**src/rtl/text_frame_ram_if.sv**
```systemverilog
// Bus bundle for text_frame_ram: writer/reader controls in, read data, taps and status out.
// The master side drives writes, clear and reads; the slave side is the frame buffer itself.
interface text_frame_ram_if #(
    parameter int unsigned DATA_WIDTH = 8,
    parameter int unsigned ROWS       = 4,
    parameter int unsigned COLS       = 32,
    parameter int unsigned NUM_TAPS   = 2
);
    localparam int unsigned ROW_W = $clog2(ROWS);
    localparam int unsigned COL_W = $clog2(COLS);

    logic                           clear;
    logic                           we;
    logic [DATA_WIDTH-1:0]          din;
    logic                           re;
    logic [ROW_W-1:0]               r_row;
    logic [COL_W-1:0]               r_col;
    logic [DATA_WIDTH-1:0]          dout;
    logic                           dout_valid;
    logic [NUM_TAPS*DATA_WIDTH-1:0] taps;
    logic [ROW_W-1:0]               cur_row;
    logic [COL_W-1:0]               cur_col;
    logic                           busy;
    logic                           full;

    modport master (
        output clear, we, din, re, r_row, r_col,
        input  dout, dout_valid, taps, cur_row, cur_col, busy, full
    );

    modport slave (
        input  clear, we, din, re, r_row, r_col,
        output dout, dout_valid, taps, cur_row, cur_col, busy, full
    );
endinterface

```
**src/rtl/text_frame_ram.sv**
```systemverilog
// Character frame buffer: cursor-driven writes with CR/LF/BS commands, registered read port,
// registered row-0 taps and a one-cell-per-cycle clear sweep after reset or on request.
module text_frame_ram #(
    parameter int unsigned           DATA_WIDTH = 8,
    parameter int unsigned           ROWS       = 4,
    parameter int unsigned           COLS       = 32,
    parameter int unsigned           NUM_TAPS   = 2,
    parameter bit                    WRAP_MODE  = 1'b1,
    parameter logic [DATA_WIDTH-1:0] CR_CODE    = 'h0D,
    parameter logic [DATA_WIDTH-1:0] LF_CODE    = 'h0A,
    parameter logic [DATA_WIDTH-1:0] BS_CODE    = 'h08,
    parameter logic [DATA_WIDTH-1:0] FILL_CODE  = 'h00
) (
    input logic              clk,
    input logic              reset,
    text_frame_ram_if.slave  bus
);
    localparam int unsigned ROW_W = $clog2(ROWS);
    localparam int unsigned COL_W = $clog2(COLS);

    localparam logic [1:0] ST_CLEAR = 2'd0;
    localparam logic [1:0] ST_RUN   = 2'd1;
    localparam logic [1:0] ST_FULL  = 2'd2;

    localparam logic [ROW_W-1:0] LAST_ROW = ROW_W'(ROWS - 1);
    localparam logic [COL_W-1:0] LAST_COL = COL_W'(COLS - 1);
    localparam logic [ROW_W-1:0] ROW_ONE  = ROW_W'(1);
    localparam logic [COL_W-1:0] COL_ONE  = COL_W'(1);

    logic [DATA_WIDTH-1:0] mem [ROWS][COLS];

    logic [1:0]       state_q, state_d;
    logic [ROW_W-1:0] cur_row_q, cur_row_d;
    logic [COL_W-1:0] cur_col_q, cur_col_d;
    logic [ROW_W-1:0] swp_row_q, swp_row_d;
    logic [COL_W-1:0] swp_col_q, swp_col_d;

    logic                  wr_en;
    logic [ROW_W-1:0]      wr_row;
    logic [COL_W-1:0]      wr_col;
    logic [DATA_WIDTH-1:0] wr_data;

    logic [DATA_WIDTH-1:0]          dout_q;
    logic                           dout_valid_q;
    logic [NUM_TAPS*DATA_WIDTH-1:0] taps_q;

    logic is_cr, is_lf, is_bs, at_last_row, at_last_col, rd_in_range;

    assign is_cr       = (bus.din == CR_CODE);
    assign is_lf       = (bus.din == LF_CODE);
    assign is_bs       = (bus.din == BS_CODE);
    assign at_last_row = (cur_row_q == LAST_ROW);
    assign at_last_col = (cur_col_q == LAST_COL);
    assign rd_in_range = (int'(bus.r_row) < int'(ROWS)) && (int'(bus.r_col) < int'(COLS));

    always_comb begin
        // NOTE: every output of this block gets a default first, so no path can infer a latch.
        state_d   = state_q;
        cur_row_d = cur_row_q;
        cur_col_d = cur_col_q;
        swp_row_d = swp_row_q;
        swp_col_d = swp_col_q;
        wr_en     = 1'b0;
        wr_row    = cur_row_q;
        wr_col    = cur_col_q;
        wr_data   = bus.din;

        if (bus.clear) begin
            state_d   = ST_CLEAR;
            cur_row_d = '0;
            cur_col_d = '0;
            swp_row_d = '0;
            swp_col_d = '0;
        end else begin
            case (state_q)
                ST_CLEAR: begin
                    wr_en   = 1'b1;
                    wr_row  = swp_row_q;
                    wr_col  = swp_col_q;
                    wr_data = FILL_CODE;
                    if (swp_col_q != LAST_COL) begin
                        swp_col_d = swp_col_q + COL_ONE;
                    end else begin
                        swp_col_d = '0;
                        if (swp_row_q != LAST_ROW) begin
                            swp_row_d = swp_row_q + ROW_ONE;
                        end else begin
                            swp_row_d = '0;
                            state_d   = ST_RUN;
                            cur_row_d = '0;
                            cur_col_d = '0;
                        end
                    end
                end
                ST_RUN, ST_FULL: begin
                    if (bus.we) begin
                        if (is_cr) begin
                            cur_col_d = '0;
                            state_d   = ST_RUN;
                        end else if (is_bs) begin
                            state_d = ST_RUN;
                            if (cur_col_q != '0) begin
                                cur_col_d = cur_col_q - COL_ONE;
                                wr_en     = 1'b1;
                                wr_col    = cur_col_q - COL_ONE;
                                wr_data   = FILL_CODE;
                            end
                        end else if (state_q == ST_RUN) begin
                            // Printable codes and LF only act in RUN; FULL drops them.
                            if (is_lf) begin
                                cur_col_d = '0;
                                if (!at_last_row)   cur_row_d = cur_row_q + ROW_ONE;
                                else if (WRAP_MODE) cur_row_d = '0;
                                else                state_d   = ST_FULL;
                            end else begin
                                wr_en = 1'b1;
                                if (!at_last_col) begin
                                    cur_col_d = cur_col_q + COL_ONE;
                                end else if (!at_last_row) begin
                                    cur_col_d = '0;
                                    cur_row_d = cur_row_q + ROW_ONE;
                                end else if (WRAP_MODE) begin
                                    cur_col_d = '0;
                                    cur_row_d = '0;
                                end else begin
                                    state_d = ST_FULL;
                                end
                            end
                        end
                    end
                end
                default: begin
                    state_d   = ST_CLEAR;
                    swp_row_d = '0;
                    swp_col_d = '0;
                end
            endcase
        end
    end

    always_ff @(posedge clk or negedge reset) begin
        // NOTE: state registers use non-blocking assignments so every flop samples pre-edge values.
        if (!reset) begin
            state_q   <= ST_CLEAR;
            cur_row_q <= '0;
            cur_col_q <= '0;
            swp_row_q <= '0;
            swp_col_q <= '0;
        end else begin
            state_q   <= state_d;
            cur_row_q <= cur_row_d;
            cur_col_q <= cur_col_d;
            swp_row_q <= swp_row_d;
            swp_col_q <= swp_col_d;
        end
    end

    // NOTE: the array has no reset; the clear sweep that follows reset fills it instead.
    always_ff @(posedge clk) begin
        if (wr_en) mem[wr_row][wr_col] <= wr_data;
    end

    always_ff @(posedge clk or negedge reset) begin
        if (!reset) begin
            dout_q       <= '0;
            dout_valid_q <= 1'b0;
            taps_q       <= '0;
        end else begin
            dout_valid_q <= bus.re;
            if (bus.re) dout_q <= rd_in_range ? mem[bus.r_row][bus.r_col] : FILL_CODE;
            for (int k = 0; k < int'(NUM_TAPS); k++) begin
                taps_q[k*DATA_WIDTH +: DATA_WIDTH] <= mem[0][k];
            end
        end
    end

    assign bus.dout       = dout_q;
    assign bus.dout_valid = dout_valid_q;
    assign bus.taps       = taps_q;
    assign bus.cur_row    = cur_row_q;
    assign bus.cur_col    = cur_col_q;
    assign bus.busy       = (state_q == ST_CLEAR);
    assign bus.full       = (state_q == ST_FULL);
endmodule

```
**src/flat_wrapper.sv**
```systemverilog
// flat-port wrapper written by rule: the top's interface ports become plain ports
module text_frame_ram_flat 
#(
    parameter int unsigned           DATA_WIDTH = 8,
    parameter int unsigned           ROWS       = 4,
    parameter int unsigned           COLS       = 32,
    parameter int unsigned           NUM_TAPS   = 2,
    parameter bit                    WRAP_MODE  = 1'b1,
    parameter logic [DATA_WIDTH-1:0] CR_CODE    = 'h0D,
    parameter logic [DATA_WIDTH-1:0] LF_CODE    = 'h0A,
    parameter logic [DATA_WIDTH-1:0] BS_CODE    = 'h08,
    parameter logic [DATA_WIDTH-1:0] FILL_CODE  = 'h00
)
  (clk, reset, bus_clear, bus_we, bus_din, bus_re, bus_r_row, bus_r_col, bus_dout, bus_dout_valid, bus_taps, bus_cur_row, bus_cur_col, bus_busy, bus_full);
  text_frame_ram_if #(.DATA_WIDTH(DATA_WIDTH), .ROWS(ROWS), .COLS(COLS), .NUM_TAPS(NUM_TAPS)) bus_i ();
  input logic clk;
  input logic reset;
  input wire logic [$bits(bus_i.clear)-1:0] bus_clear;
  input wire logic [$bits(bus_i.we)-1:0] bus_we;
  input wire logic [$bits(bus_i.din)-1:0] bus_din;
  input wire logic [$bits(bus_i.re)-1:0] bus_re;
  input wire logic [$bits(bus_i.r_row)-1:0] bus_r_row;
  input wire logic [$bits(bus_i.r_col)-1:0] bus_r_col;
  output wire logic [$bits(bus_i.dout)-1:0] bus_dout;
  output wire logic [$bits(bus_i.dout_valid)-1:0] bus_dout_valid;
  output wire logic [$bits(bus_i.taps)-1:0] bus_taps;
  output wire logic [$bits(bus_i.cur_row)-1:0] bus_cur_row;
  output wire logic [$bits(bus_i.cur_col)-1:0] bus_cur_col;
  output wire logic [$bits(bus_i.busy)-1:0] bus_busy;
  output wire logic [$bits(bus_i.full)-1:0] bus_full;
  assign bus_i.clear = bus_clear;
  assign bus_i.we = bus_we;
  assign bus_i.din = bus_din;
  assign bus_i.re = bus_re;
  assign bus_i.r_row = bus_r_row;
  assign bus_i.r_col = bus_r_col;
  assign bus_dout = bus_i.dout;
  assign bus_dout_valid = bus_i.dout_valid;
  assign bus_taps = bus_i.taps;
  assign bus_cur_row = bus_i.cur_row;
  assign bus_cur_col = bus_i.cur_col;
  assign bus_busy = bus_i.busy;
  assign bus_full = bus_i.full;
  text_frame_ram #(.DATA_WIDTH(DATA_WIDTH), .ROWS(ROWS), .COLS(COLS), .NUM_TAPS(NUM_TAPS), .WRAP_MODE(WRAP_MODE), .CR_CODE(CR_CODE), .LF_CODE(LF_CODE), .BS_CODE(BS_CODE), .FILL_CODE(FILL_CODE)) u_core (.clk(clk), .reset(reset), .bus(bus_i));
endmodule
```
**config.mk**
```make
export PLATFORM = ihp-sg13g2
export DESIGN_NAME = text_frame_ram_flat
export DESIGN_NICKNAME = d
export VERILOG_FILES = /design/src/rtl/text_frame_ram_if.sv /design/src/rtl/text_frame_ram.sv /design/src/flat_wrapper.sv
export SDC_FILE = /design/constraint.sdc
export NUM_CORES = 1
export LEC_CHECK = 0
export BUFFER_PORTS_ARGS = -buffer_cell sg13g2_buf_2
export CORE_MARGIN = 25
export CORE_UTILIZATION = 40
export DETAILED_ROUTE_END_ITERATION = 10
export PLACE_DENSITY_LB_ADDON = 0.08
export SYNTH_ARGS = -nofsm -noshare
export SYNTH_HDL_FRONTEND = slang
export SYNTH_SLANG_ARGS = --single-unit
```
**constraint.sdc**
```tcl
create_clock -name clk -period 2.7 [get_ports clk]
set_clock_uncertainty 0.15 [all_clocks]
set_input_delay 0.675 -clock clk [delete_from_list [all_inputs] [get_ports clk]]
set_output_delay 0.675 -clock clk [all_outputs]
set_load 0.05 [all_outputs]
```
### Word-level counts from Yosys, hierarchy flattened

Memory sizes are Yosys's and may differ from the RTL's. A register that Yosys moved wholly into a read port is not among the register bits.
Index checks and enable logic that the tools add are counted.

| cells by class | value |
|---|---|
| add/subtract/negate cells | 5 |
| order comparisons | 3 |
| eq/ne operators | 19 |
| mux-type cells | 64 |
| bitwise gates (word level) | 2 |
| reduce and logical (&&, ||, !) cells | 10 |

Operator list:

| operator | number |
|---|---|
| two-way mux 256 bit | 1 |
| two-way mux 5 bit | 16 |
| two-way mux 8 bit | 8 |
| two-way mux 2 bit | 21 |
| binary-select mux 8 bit (select 5 bit) | 1 |
| demux 8 bit (select 5 bit) | 1 |
| case mux 5 bit (2 select lines) | 3 |
| == test 8 x 4 -> 1 bit, second input constant | 3 |
| case mux 8 bit (2 select lines) | 1 |
| inequality test 3 bit, second input constant | 5 |
| >= comparator 6 bit, second input constant | 2 |
| NOT 5 -> 6 bit | 2 |
| case mux 2 bit (2 select lines) | 3 |
| adder 5 x 1 -> 5 bit, second input constant | 2 |
| two-way mux 1 bit | 8 |
| inequality test 4 x 2 -> 1 bit, second input constant | 2 |
| AND reduction 8 bit | 1 |
| less-than comparator 6 x 1 -> 1 bit, second input constant | 1 |
| == test 5 bit, second input constant | 1 |
| inequality test 5 x 2 -> 1 bit, second input constant | 1 |
| inequality test 5 bit, second input constant | 1 |
| AND reduction 5 bit | 1 |
| nonzero test 5 bit | 1 |
| subtractor 5 x 1 -> 5 bit, second input constant | 1 |
| 13 further kinds | 16 |

| storage, ports and cells | value |
|---|---|
| register bits after elaboration | 25 |
| bits in writable memories | 1024 |
| input bits | 20 |
| output and inout port bits | 34 |
| word-level logic and storage cells | 111 |
| memories | 1 |

Memories:

| memory | depth | width | read ports | clocked after Yosys merged registers in | wr ports | RTL line | RTL |
|---|---|---|---|---|---|---|---|
| u_core.mem | 4 | 256 | 2 | 1 | 1 | text_frame_ram.sv:30 | `logic [DATA_WIDTH-1:0] mem [ROWS][COLS];` |

### Longest topological paths before layout

Gate-level depths: netlist of run 1.

| logic depth | value |
|---|---|
| depth after elaboration | 13 |
| mapped depth | 14 |
| depth with buffers taken out | 7 |

### Least setup slack after synthesis of run 1

Ideal clock, no wire load.

| timing | value |
|---|---|
| path type | input to register |
| start point | input bus_r_col[0] |
| end point | register u_core.dout_q[4], in the netlist u_core.bus.dout[4] |
| setup time | 0.127 ns |
| arrival | 2.092 ns |
| setup slack | 0.330 ns |
| cell stages on the path | 8 |
| cell sequence | buf_2 -> buf_2 -> buf_2 -> buf_2 -> mux4_1 -> mux4_1 -> a221oi_1 -> nand3b_1 |

| on the way | value |
|---|---|
| cells in the longest elaborated chain, start to end | 4 |

RTL lines:

| element | RTL line | RTL |
|---|---|---|
| start: declaration | flat_wrapper.sv:23 | `input wire logic [$bits(bus_i.r_col)-1:0] bus_r_col;` |
| NOT 5 -> 6 bit (not written as such) | text_frame_ram.sv:170 | `if (bus.re) dout_q <= rd_in_range ? mem[bus.r_row][bus.r_col] : FILL_CODE;` |
| binary-select mux 8 bit (select 5 bit) | text_frame_ram.sv:170 |  |
| two-way mux 8 bit (not written as such) (2 in a row) | text_frame_ram.sv:170 |  |
| end signal: assignment | text_frame_ram.sv:170 |  |
| end: declaration | text_frame_ram.sv:43 | `logic [DATA_WIDTH-1:0] dout_q;` |

Every way passes these cells. The select of a mux whose other input is x is not followed.
A chain may end at the register's enable or synchronous reset.

### Worst setup path after layout of run 1

| timing | value |
|---|---|
| start point | input bus_din[3] |
| end point | memory u_core.mem[3][24] (netlist name) |

| on the way | value |
|---|---|
| cells in the longest elaborated chain, start to end | 12 |

RTL lines:

| element | RTL line | RTL |
|---|---|---|
| start: declaration | flat_wrapper.sv:20 | `input wire logic [$bits(bus_i.din)-1:0] bus_din;` |
| == test 8 x 4 -> 1 bit | text_frame_ram.sv:51 | `assign is_bs = (bus.din == BS_CODE);` |
| two-way mux 5 bit | text_frame_ram.sv:100 | `end else if (is_bs) begin` |
| two-way mux 5 bit | text_frame_ram.sv:97 | `if (is_cr) begin` |
| two-way mux 5 bit | text_frame_ram.sv:96 | `if (bus.we) begin` |
| case mux 5 bit (2 select lines) | text_frame_ram.sv:75 | `case (state_q)` |
| two-way mux 5 bit | text_frame_ram.sv:68 | `if (bus.clear) begin` |
| NOT 5 -> 6 bit (not written as such) | text_frame_ram.sv:160 | `if (wr_en) mem[wr_row][wr_col] <= wr_data;` |
| >= comparator 6 bit (not written as such) or less-than comparator 6 x 1 -> 1 bit (tied branches) | text_frame_ram.sv:160 |  |
| logical AND 1 bit (not written as such) | text_frame_ram.sv:160 |  |
| two-way mux 8 bit (not written as such) | text_frame_ram.sv:160 |  |
| demux 8 bit (select 5 bit) | text_frame_ram.sv:160 |  |
| two-way mux 256 bit (not written as such) | text_frame_ram.sv:160 |  |
| end: declaration | text_frame_ram.sv:30 |  |

Parallel ways exist; a longest one is shown, timed or not.

==> results.py, run 1 <==
metrics = {
    "placement": {
        "port-buffer-count": 52,
        "gp_congestion": 0.4607,
        "dp_hpwl_um": 151800,
        "placed_cell_area_um2": 104300,
    },
    "timing": {
        "relSlewSlack_pct": 80.36,
        "worst_pin_slew_ns": 0.4925,
        "drv_fanout": 1,
        "hold_violations": 0,
        "setup_viol": 0,
        "finalSetupTns_ns": 0,
        "rsz0062_at_grt": "no",
        "final_max_slew_viol_count": 0,
        "max_freq_ghz": 0.4178,
        "timing.final.crit_share_pct": 88.65,
        "fin_crit_ns": 2.393,
    },
    "status": {
        "violations": "max-fanout violations",
        "status": "finished, violations left",
    },
    "yosys": {
        "yosys.area.top_type": "dfrbpq_1",
        "synth-seq-area-share_pct": 55.74,
        "synth_ff_type": "dfrbpq_1",
        "yosys_warnings": 1,
        "ys_seq_elements": 1064,
        "syn_area_um2": 93510,
        "syn_area_per_cell_um2": 26.56,
        "synth.top_cell.area_share_pct": 55.74,
        "synth_common_cells": "dfrbpq_1, mux2_1, mux4_1",
        "syn_inst": 3521,
        "yosysUniqueCellTypes": 39,
        "synthTopCellsByArea": "dfrbpq_1, mux2_1, mux4_1",
    },
    "route": {
        "routed-wl-metal3_um": 99350,
        "via_per_inst": 6.029,
        "drcViolationCount": 0,
        "wl_metal4_um": 2027,
        "route.final.wire_length_um": 202700,
        "wirelength_metal2_um": 101000,
        "postRouteAntennaNets": 0,
        "routedWlPerCell_um": 40.69,
        "dr.pass1.iters": 4,
        "vias": 30031,
        "drtIter0Drc": 1087,
        "highest_layer": "Metal5",
    },
    "grt": {
        "grt_pass1_vias": 33382,
        "antenna_found_initial": 2,
        "grt_pass1_wl_um": 287400,
        "grtUsageTotal_pct": 9.045,
        "grt_max_degree": 17,
        "grt-ovfl-total": 0,
    },
    "cts": {
        "postCtsSetupBuffers": 0,
        "clock_path_buffers": 4,
        "cts_resized": 0,
        "cts_root_buf": "buf_16",
        "path_clk_slew_ns": 0.02,
        "cts_hold_repair.buffers": 0,
        "clk_latency_ns": 0.43,
        "numCtsBuffers": 182,
        "cts_sinks": 1064,
        "cts_tree": "built",
        "htreeDepth": 5,
    },
    "die": {
        "io_pins": 54,
        "die_w_um": 533.5,
        "rows": 127,
        "die_y_um": 533.5,
        "initial_utilization_pct": 40.34,
        "taps": 0,
        "dieArea_um2": 284600,
        "core-area_um2": 231800,
    },
    "worst_setup_path": {
        "cp.required_ns": 2.85,
        "rrSetupSlack_ns": 0.38,
        "worstPathMaxFanout": 8,
        "critPathKind": "in -> reg",
        "start_kind": "input pin",
        "regToRegStartpoint": "u_core.bus.cur_col[2]",
        "r2r_end": "u_core.mem[2][57]",
        "crit_arrival_ns": 2.54,
        "cp-end-kind": "register",
        "reg2reg_depth": 9,
    },
    "min_path": {
        "min_to": "u_core.bus.taps[14]",
        "holdPathStages": 0,
        "min-delay-start": "u_core.mem[0][246]",
        "hold_path_class": "reg -> reg",
    },
    "power": {
        "leakagePower_uw": 8.257,
        "finalPower_uw": 38930,
        "power-per-cell-area_nw_per_um2": 345.3,
        "vdd_drop_max_uv": 13810,
    },
    "finish": {
        "fin_util_pct": 48.64,
        "drive_above_1_share_pct": 13.39,
        "diodes": 0,
        "multi_input_area_um2": 35930,
        "final-seq-area_um2": 52120,
        "fin_nets": 4998,
        "finalInstanceArea_um2": 112700,
        "n_fill_cell": 12461,
        "areaGrowthSynthToFinish_pct": 20.56,
    },
    "run": {
        "cap_violations": 0,
    },
}
critical path: stages:
cell and delay, ns:
buf_2 0.07, nor2b_1 0.15, and4_1 0.21, nand4_1 0.15
buf_1 0.11, and3_1 0.12, o21ai_1 0.29, buf_4 0.25
buf_1 0.15, nor3_2 0.07, buf_2 0.13, mux2_1 0.15
layout by cell type, fill, tap and decap left out, types with 2 or more instances in the layout:
| cell type | netlist | layout |
|---|---|---|
| buf_16 | 2 | 195 |
| xnor2_1 | 3 | 3 |
| nor2_1 | 88 | 88 |
| buf_8 | 71 | 145 |
| buf_4 | 94 | 80 |
| nand3b_1 | 7 | 7 |
| nand4_1 | 22 | 22 |
| buf_1 | 193 | 283 |
| nand2_1 | 56 | 56 |
| a22oi_1 | 18 | 18 |
| and3_1 | 8 | 8 |
| a221oi_1 | 25 | 25 |
| and2_1 | 33 | 33 |
| and4_1 | 5 | 5 |
| or4_1 | 2 | 2 |
| nand3_1 | 79 | 79 |
| mux4_1 | 268 | 268 |
| nor2b_1 | 27 | 27 |
| o21ai_1 | 65 | 65 |
| nor4_2 | 3 | 3 |
| nor4_1 | 7 | 7 |
| a21oi_1 | 55 | 55 |
| nor3_1 | 34 | 34 |
| nor3_2 | 35 | 35 |
| a21o_1 | 7 | 7 |
| dfrbpq_1 | 1064 | 1064 |
| nor2_2 | 20 | 20 |
| or3_1 | 3 | 3 |
| mux2_1 | 1064 | 1064 |
| inv_1 | 15 | 15 |
| xor2_1 | 4 | 4 |
| or2_1 | 16 | 16 |
| nand2_2 | 2 | 2 |
| nand2b_1 | 31 | 31 |
| tiehi | 1 | 1024 |
| buf_2 | 91 | 185 |
flip-flops by register name (all words and copies together) (netlist names):
name / cells
u_core.bus.dout: 8
u_core.swp_row_q: 2
u_core.bus.taps: 16
u_core.state_q: 1
u_core.bus.cur_row: 2
u_core.bus.dout_valid: 1
u_core.mem: 1024
u_core.swp_col_q: 5
u_core.bus.cur_col: 5
worst max path at each step:
| stage | start | slack [ns] | end | depth (start not counted) |
|---|---|---|---|---|
| floorplan | bus_r_col[0] | 0.33 | u_core.bus.dout[4] | 8 |
| global placement | bus_din[3] | -0.13 | u_core.mem[0][77] | 11 |
| detailed placement | bus_din[3] | -0.14 | u_core.mem[3][24] | 12 |
| CTS | u_core.bus.cur_col[0] | 0.36 | u_core.mem[3][29] | 12 |
| global route | u_core.bus.cur_col[0] | 0.20 | u_core.mem[3][30] | 12 |
| finish | bus_din[3] | 0.31 | u_core.mem[3][24] | 12 |
power breakdown:
part | switching [µW] | internal (µW)
sequential | 118 | 21800
clock | 5080 | 10100
combinational | 1030 | 858
total | 6220 | 32700
logic make-up after synthesis:
kind of cell | after synthesis | share of synthesized area [%]
mux | 1332 | 31.56
xor+xnor | 7 | 0.1087
other cells | 2 | 0.01552
simple gates | 479 | 4.893
flops | 1064 | 55.74
buf+inv | 467 | 5.823
compound gates | 170 | 1.856
final cells by class:
type                       instances  area share [%]
clock buffer                     187           7.524
inverter                          16         0.07886
multi-input combinational       1988           31.87
sequential                      1064           46.23
tie                             1025           6.598
timing repair buffer             701           7.696
metrics by stage:
stage,instances,setup WS (ns),hold slack [ns]
floorplan,4544,0.3305,0.05060
global placement,4794,-0.1266,0.06508
detailed placement,4794,-0.1376,0.06428
CTS,4981,0.3564,0.07058
global route,4981,0.2034,0.08461
finish,4981,0.3065,0.06587
per-layer routing:
metal	GRT usage, %	up-vias
Metal5	0.05170	-
Metal4	0.08762	12
Metal3	16.31	235
Metal2	20.00	13904
Metal1	-	15880
Note: power is estimated with default switching activity, not from simulation.
==> run 2, diff against run 1 <==
- clock period: 2.7 -> 2.9 ns (I/O delays scaled with it)
==> run 2 against run 1 <==
  * The run still ends with max-fanout violations unresolved
  * First-iteration DRC count up 12%
  * Largest cell class unchanged
  * Setup slack worse by 0.046 ns
  * Highest routed layer unchanged
  * Register-to-register slack worse by 0.11 ns
  * Die area unchanged
  * Critical path type unchanged
  * Sequential power down 7%
  * Clock power down 7%
  * Critical path depth down 1
  * Final cell count down 0.72%
==> results.py, run 2 (synthesis gave the netlist of run 1 again) <==
metrics = {
    "status": {
        "status": "finished, violations left",
        "violations": "max-fanout violations",
    },
    "grt": {
        "antenna_found_initial": 3,
        "grt_pass1_wl_um": 286500,
        "grtUsageTotal_pct": 9.019,
        "grt_pass1_vias": 33255,
        "grt-ovfl-total": 0,
        "grt_max_degree": 17,
    },
    "worst_setup_path": {
        "cp.required_ns": 3.05,
        "rrSetupSlack_ns": 0.27,
        "crit_arrival_ns": 2.79,
        "worstPathMaxFanout": 8,
        "reg2reg_depth": 10,
        "start_kind": "input pin",
        "regToRegStartpoint": "u_core.bus.cur_col[2]",
        "critPathKind": "in -> reg",
        "r2r_end": "u_core.mem[2][27]",
        "cp-end-kind": "register",
    },
    "finish": {
        "final-seq-area_um2": 52120,
        "areaGrowthSynthToFinish_pct": 18.84,
        "fin_nets": 4961,
        "largest_reg_flops": 1024,
        "final_cell_mix": "mux2_1, dfrbpq_1, tiehi, buf_1, mux4_1",
        "n_fill_cell": 12594,
        "largest_register": "u_core.mem",
        "multi_input_area_um2": 35930,
        "drive_above_1_share_pct": 11.61,
    },
    "power": {
        "leakagePower_uw": 8.303,
        "vdd_drop_max_uv": 7096,
        "finalPower_uw": 36180,
        "power-per-cell-area_nw_per_um2": 325.5,
    },
    "timing": {
        "relSlewSlack_pct": 77.66,
        "max_freq_ghz": 0.3789,
        "hold-worst-slack_ns": 0.06509,
        "hold_violations": 0,
        "worst_pin_slew_ns": 0.5602,
        "drv_fanout": 1,
        "final_max_slew_viol_count": 0,
        "timing.final.crit_share_pct": 91.00,
        "setup_viol": 0,
        "rsz0062_at_grt": "no",
        "fin_crit_ns": 2.639,
    },
    "route": {
        "wl_metal4_um": 1628,
        "postRouteAntennaNets": 0,
        "routedWlPerCell_um": 40.94,
        "vias": 29865,
        "wirelength_metal2_um": 100700,
        "routed-wl-metal3_um": 100000,
        "highest_layer": "Metal5",
        "drcViolationCount": 0,
        "via_per_inst": 6.039,
        "drtIter0Drc": 1214,
        "route.final.wire_length_um": 202400,
        "dr.pass1.iters": 5,
    },
    "die": {
        "initial_utilization_pct": 40.34,
        "taps": 0,
        "core-area_um2": 231800,
        "rows": 127,
        "die_y_um": 533.5,
        "dieArea_um2": 284600,
        "io_pins": 54,
        "die_w_um": 533.5,
    },
    "placement": {
        "gp_congestion": 0.4682,
        "dp_hpwl_um": 151500,
        "port-buffer-count": 52,
    },
    "min_path": {
        "holdPathStages": 0,
        "hold_path_class": "reg -> reg",
        "min_to": "u_core.bus.taps[1]",
        "min-delay-start": "u_core.mem[0][249]",
    },
    "cts": {
        "cts_tree": "built",
        "cts_root_buf": "buf_16",
        "cts_hold_repair.buffers": 0,
        "path_clk_slew_ns": 0.03,
        "postCtsSetupBuffers": 0,
        "cts_sinks": 1064,
        "numCtsBuffers": 182,
        "htreeDepth": 5,
        "clock_path_buffers": 4,
        "clk_latency_ns": 0.43,
        "cts_resized": 0,
    },
    "run": {
        "cap_violations": 0,
    },
}
-- run 2: cell type report --
cell class,instances,share of cell area (%)
Inverter,16,0.08000
Antenna cell,1,0.004898
Multi-Input combinational cell,1988,32.33
Tie cell,1025,6.694
Timing Repair Buffer,664,6.356
Sequential cell,1064,46.90
Clock buffer,187,7.633
-- run 2: per-stage QoR --
| step | area (µm²) | setup WS (ns) | setup TNS [ns] | util (%) | std cells |
|---|---|---|---|---|---|
| 2_1_floorplan | 100900 | 0.4805 | 0 | - | 4544 |
| 3_3_place_gp | 102600 | -0.1359 | -19.80 | 44.28 | 4757 |
| 3_5_place_dp | 102600 | -0.1345 | -19.02 | 44.28 | 4757 |
| 4_1_cts | 111100 | 0.2409 | 0 | 47.94 | 4944 |
| 5_1_grt | 111100 | 0.07030 | 0 | 47.94 | 4944 |
| 6_report | 111100 | 0.2609 | 0 | 47.94 | 4945 |
-- run 2: power breakdown --
group	switching [µW]	internal, µW
combinational	953	762
sequential	107	20300
clock	4700	9380
total	5760	30400
-- run 2: how the worst max path moves through the flow --
stage / startpoint / end / slack [ns] / cells after the start
2_1_floorplan: bus_r_col[0] / u_core.bus.dout[4] / 0.48 / 8
3_3_place_gp: bus_din[3] / u_core.mem[3][185] / -0.14 / 11
3_5_place_dp: bus_din[3] / u_core.mem[2][29] / -0.13 / 11
4_1_cts: u_core.bus.cur_col[2] / u_core.mem[2][27] / 0.24 / 10
5_1_grt: u_core.bus.cur_col[2] / u_core.mem[2][27] / 0.07 / 10
6_report: bus_din[3] / u_core.mem[2][27] / 0.26 / 11
-- run 2: critical path, stage by stage --
cell and delay, ns:
buf_2 0.06, nor2b_1 0.14, and4_1 0.23, a21oi_1 0.12, nor3_2 0.40, o21ai_1 0.27
buf_8 0.17, buf_4 0.14, nor3_2 0.11, buf_1 0.20, mux2_1 0.20
-- run 2: per-layer routing --
| metal | vias to the layer above | track usage (%) |
|---|---|---|
| Metal1 | 15771 | - |
| Metal4 | 9 | 0.005745 |
| Metal3 | 215 | 16.38 |
| Metal5 | - | 0 |
| Metal2 | 13870 | 19.95 |
==> run 3, diff against run 2 <==
--- a/config.mk
+++ b/config.mk
@@ -11,2 +11,3 @@
 export DETAILED_ROUTE_END_ITERATION = 10
+export GPL_TIMING_DRIVEN = 0
 export PLACE_DENSITY_LB_ADDON = 0.08
==> constraint.sdc (replaced) <==
create_clock -name clk -period 2.9 [get_ports clk]
set_clock_uncertainty 0.15 [all_clocks]
set_input_delay 0.145 -clock clk [delete_from_list [all_inputs] [get_ports clk]]
set_output_delay 0.145 -clock clk [all_outputs]
set_load 0.05 [all_outputs]
==> run 3 against run 2 <==
  * The run ends with max-fanout violations, negative setup slack unresolved
  * Global-route usage rose by 5.5 points
  * Critical path type unchanged
  * Via count rose by 16%
  * Largest cell class unchanged
  * Clock-buffer cell count did not move
  * Sequential cell count did not move
==> results.py, run 3 (synthesis gave the netlist of run 1 again) <==
metrics = {
    "cts": {
        "path_clk_slew_ns": 0.03,
        "cts_tree": "built",
        "clk_latency_ns": 0.45,
        "cts_sinks": 1064,
        "htreeDepth": 5,
        "numCtsBuffers": 182,
        "clock_path_buffers": 4,
        "cts_root_buf": "buf_16",
    },
    "run": {
        "cap_violations": 0,
    },
    "timing": {
        "hold_violations": 0,
        "timing.final.crit_share_pct": 105.8,
        "max_freq_ghz": 0.3260,
        "worst_pin_slew_ns": 0.9709,
        "timing.final.ws_setup_ns": -0.1671,
        "relSlewSlack_pct": 61.28,
        "fin_crit_ns": 3.067,
        "hold-worst-slack_ns": 0.07341,
        "drv_fanout": 3,
        "setup_viol": 7,
        "final_max_slew_viol_count": 0,
    },
    "die": {
        "dieArea_um2": 284600,
        "rows": 127,
        "initial_utilization_pct": 40.34,
        "taps": 0,
        "die_y_um": 533.5,
        "io_pins": 54,
        "die_w_um": 533.5,
        "core-area_um2": 231800,
    },
    "status": {
        "violations": "max-fanout violations, negative setup slack",
        "status": "finished, violations left",
    },
    "min_path": {
        "min-delay-start": "u_core.mem[0][249]",
        "holdPathStages": 0,
        "hold_path_class": "reg -> reg",
        "min_to": "u_core.bus.taps[1]",
    },
    "grt": {
        "grtUsageTotal_pct": 14.52,
        "grt_pass1_vias": 34999,
        "grt-ovfl-total": 0,
        "grt_pass1_wl_um": 415400,
        "grt_max_degree": 17,
        "antenna_found_initial": 8,
    },
    "power": {
        "p_comb_share_pct": 6.1,
        "p_clk_share_pct": 38.7,
        "seq_power_share_pct": 55.1,
        "finalPower_uw": 36960,
        "internal_power_uw": 30420,
        "leakagePower_uw": 8.267,
        "p_sw_share_pct": 17.68,
        "power-per-cell-area_nw_per_um2": 329.1,
        "vdd_drop_max_uv": 5863,
        "switchingPower_uw": 6534,
    },
    "worst_setup_path": {
        "regToRegStartpoint": "u_core.bus.cur_col[0]",
        "rrSetupSlack_ns": 0.11,
        "slowest_delay_ns": 0.68,
        "start_kind": "input pin",
        "cp.required_ns": 3.05,
        "crit_arrival_ns": 3.21,
        "cp-end-kind": "register",
        "r2r_end": "u_core.mem[3][107]",
        "worstPathMaxFanout": 8,
        "critPathKind": "in -> reg",
        "cp_common_cell": "buf_2",
        "critPathSlowestCell": "inv_1",
        "path_cells": "buf_2, buf_2, buf_1, inv_1, nor2_1, a221oi_1, a21oi_1, nand4_1, nand3_1",
        "reg2reg_depth": 16,
    },
    "finish": {
        "final-seq-area_um2": 52120,
        "drive_above_1_share_pct": 12.97,
        "multi_input_area_um2": 36000,
        "fin_nets": 5044,
        "areaGrowthSynthToFinish_pct": 20.09,
        "n_fill_cell": 12425,
        "largest_reg_flops": 1024,
        "largest_register": "u_core.mem",
        "fin_util_pct": 48.44,
        "final_cell_mix": "mux2_1, dfrbpq_1, tiehi, buf_1, mux4_1",
        "finalInstanceArea_um2": 112300,
    },
    "route": {
        "route.final.wire_length_um": 329100,
        "routedWlPerCell_um": 65.35,
        "vias": 34526,
        "postRouteAntennaNets": 0,
        "drcViolationCount": 0,
        "drtIter0Drc": 2838,
        "highest_layer": "Metal5",
        "wirelength_metal2_um": 143500,
        "routed-wl-metal3_um": 165100,
        "wl_metal4_um": 16660,
        "via_per_inst": 6.856,
        "dr.pass1.iters": 7,
    },
    "placement": {
        "gp_congestion": 0.5182,
        "port-buffer-count": 40,
        "placed_cell_area_um2": 103000,
        "dp_hpwl_um": 258200,
        "pre_cts_ws_ns": -1.824,
    },
}
run 3: power groups by stage:
| stage | Combinational [µW] | Clock [µW] | Sequential [µW] |
|---|---|---|---|
| 2_1_floorplan | 1090 | 0 | 20600 |
| 3_3_place_gp | 1990 | 0 | 20500 |
| 3_5_place_dp | 2200 | 0 | 20500 |
| 4_1_cts | 2210 | 14200 | 20400 |
| 5_1_grt | 2360 | 14800 | 20400 |
| 6_report | 2270 | 14300 | 20400 |
run 3: repair_timing:
item | CTS | global route
setup buffers | 5 | 6
gates resized for setup | 94 | 44
endpoints found under the hold margin | 20 | 0
pin swaps | 7 | 7
endpoints found under the setup margin | 534 | 608
hold buffers | 12 | 0
run 3: metrics by stage:
stage / instances / setup TNS, ns
3_3_place_gp: 4584 / -5.505
4_1_cts: 5021 / 0
3_5_place_dp: 4817 / -83.40
5_1_grt: 5029 / -0.006370
6_report: 5036 / -0.5123
2_1_floorplan: 4544 / 0
run 3: worst max-delay path: cells and delay by family:
| kind | cells | cell delay (ns) |
|---|---|---|
| and+or+nand+nor | 3 | 1.05 |
| buffers and inverters | 4 | 1.55 |
| AOI/OAI and AO/OA | 2 | 0.44 |
run 3: worst max-delay path by stage:
stage               slack, ns             startpoint                 end  cells after the start
CTS                     0.008           bus_r_row[1]  u_core.bus.dout[7]                     12
global route           -0.006  u_core.bus.cur_col[0]  u_core.mem[2][110]                     15
finish                  -0.17           bus_r_col[0]  u_core.bus.dout[2]                      9
global placement        -0.61           bus_r_row[0]  u_core.bus.dout[4]                      8
floorplan                0.86  u_core.bus.cur_col[0]  u_core.mem[0][119]                     13
detailed placement      -1.82           bus_r_col[0]  u_core.bus.dout[4]                     12
run 3: metal layers:
layer / up-vias / global-route usage (%)
Metal3: 1342 / 26.62
Metal5: - / 0.4677
Metal2: 17066 / 30.18
Metal1: 15965 / -
Metal4: 153 / 1.040
run 3: area by class of cell:
type	count	share of cell area, %
Sequential cell	1064	46.42
Multi-Input combinational cell	1988	32.06
Clock buffer	187	7.553
Tie cell	1025	6.624
Buffer	451	4.849
Timing Repair Buffer	296	2.375
Inverter	16	0.07917
Antenna cell	9	0.04362
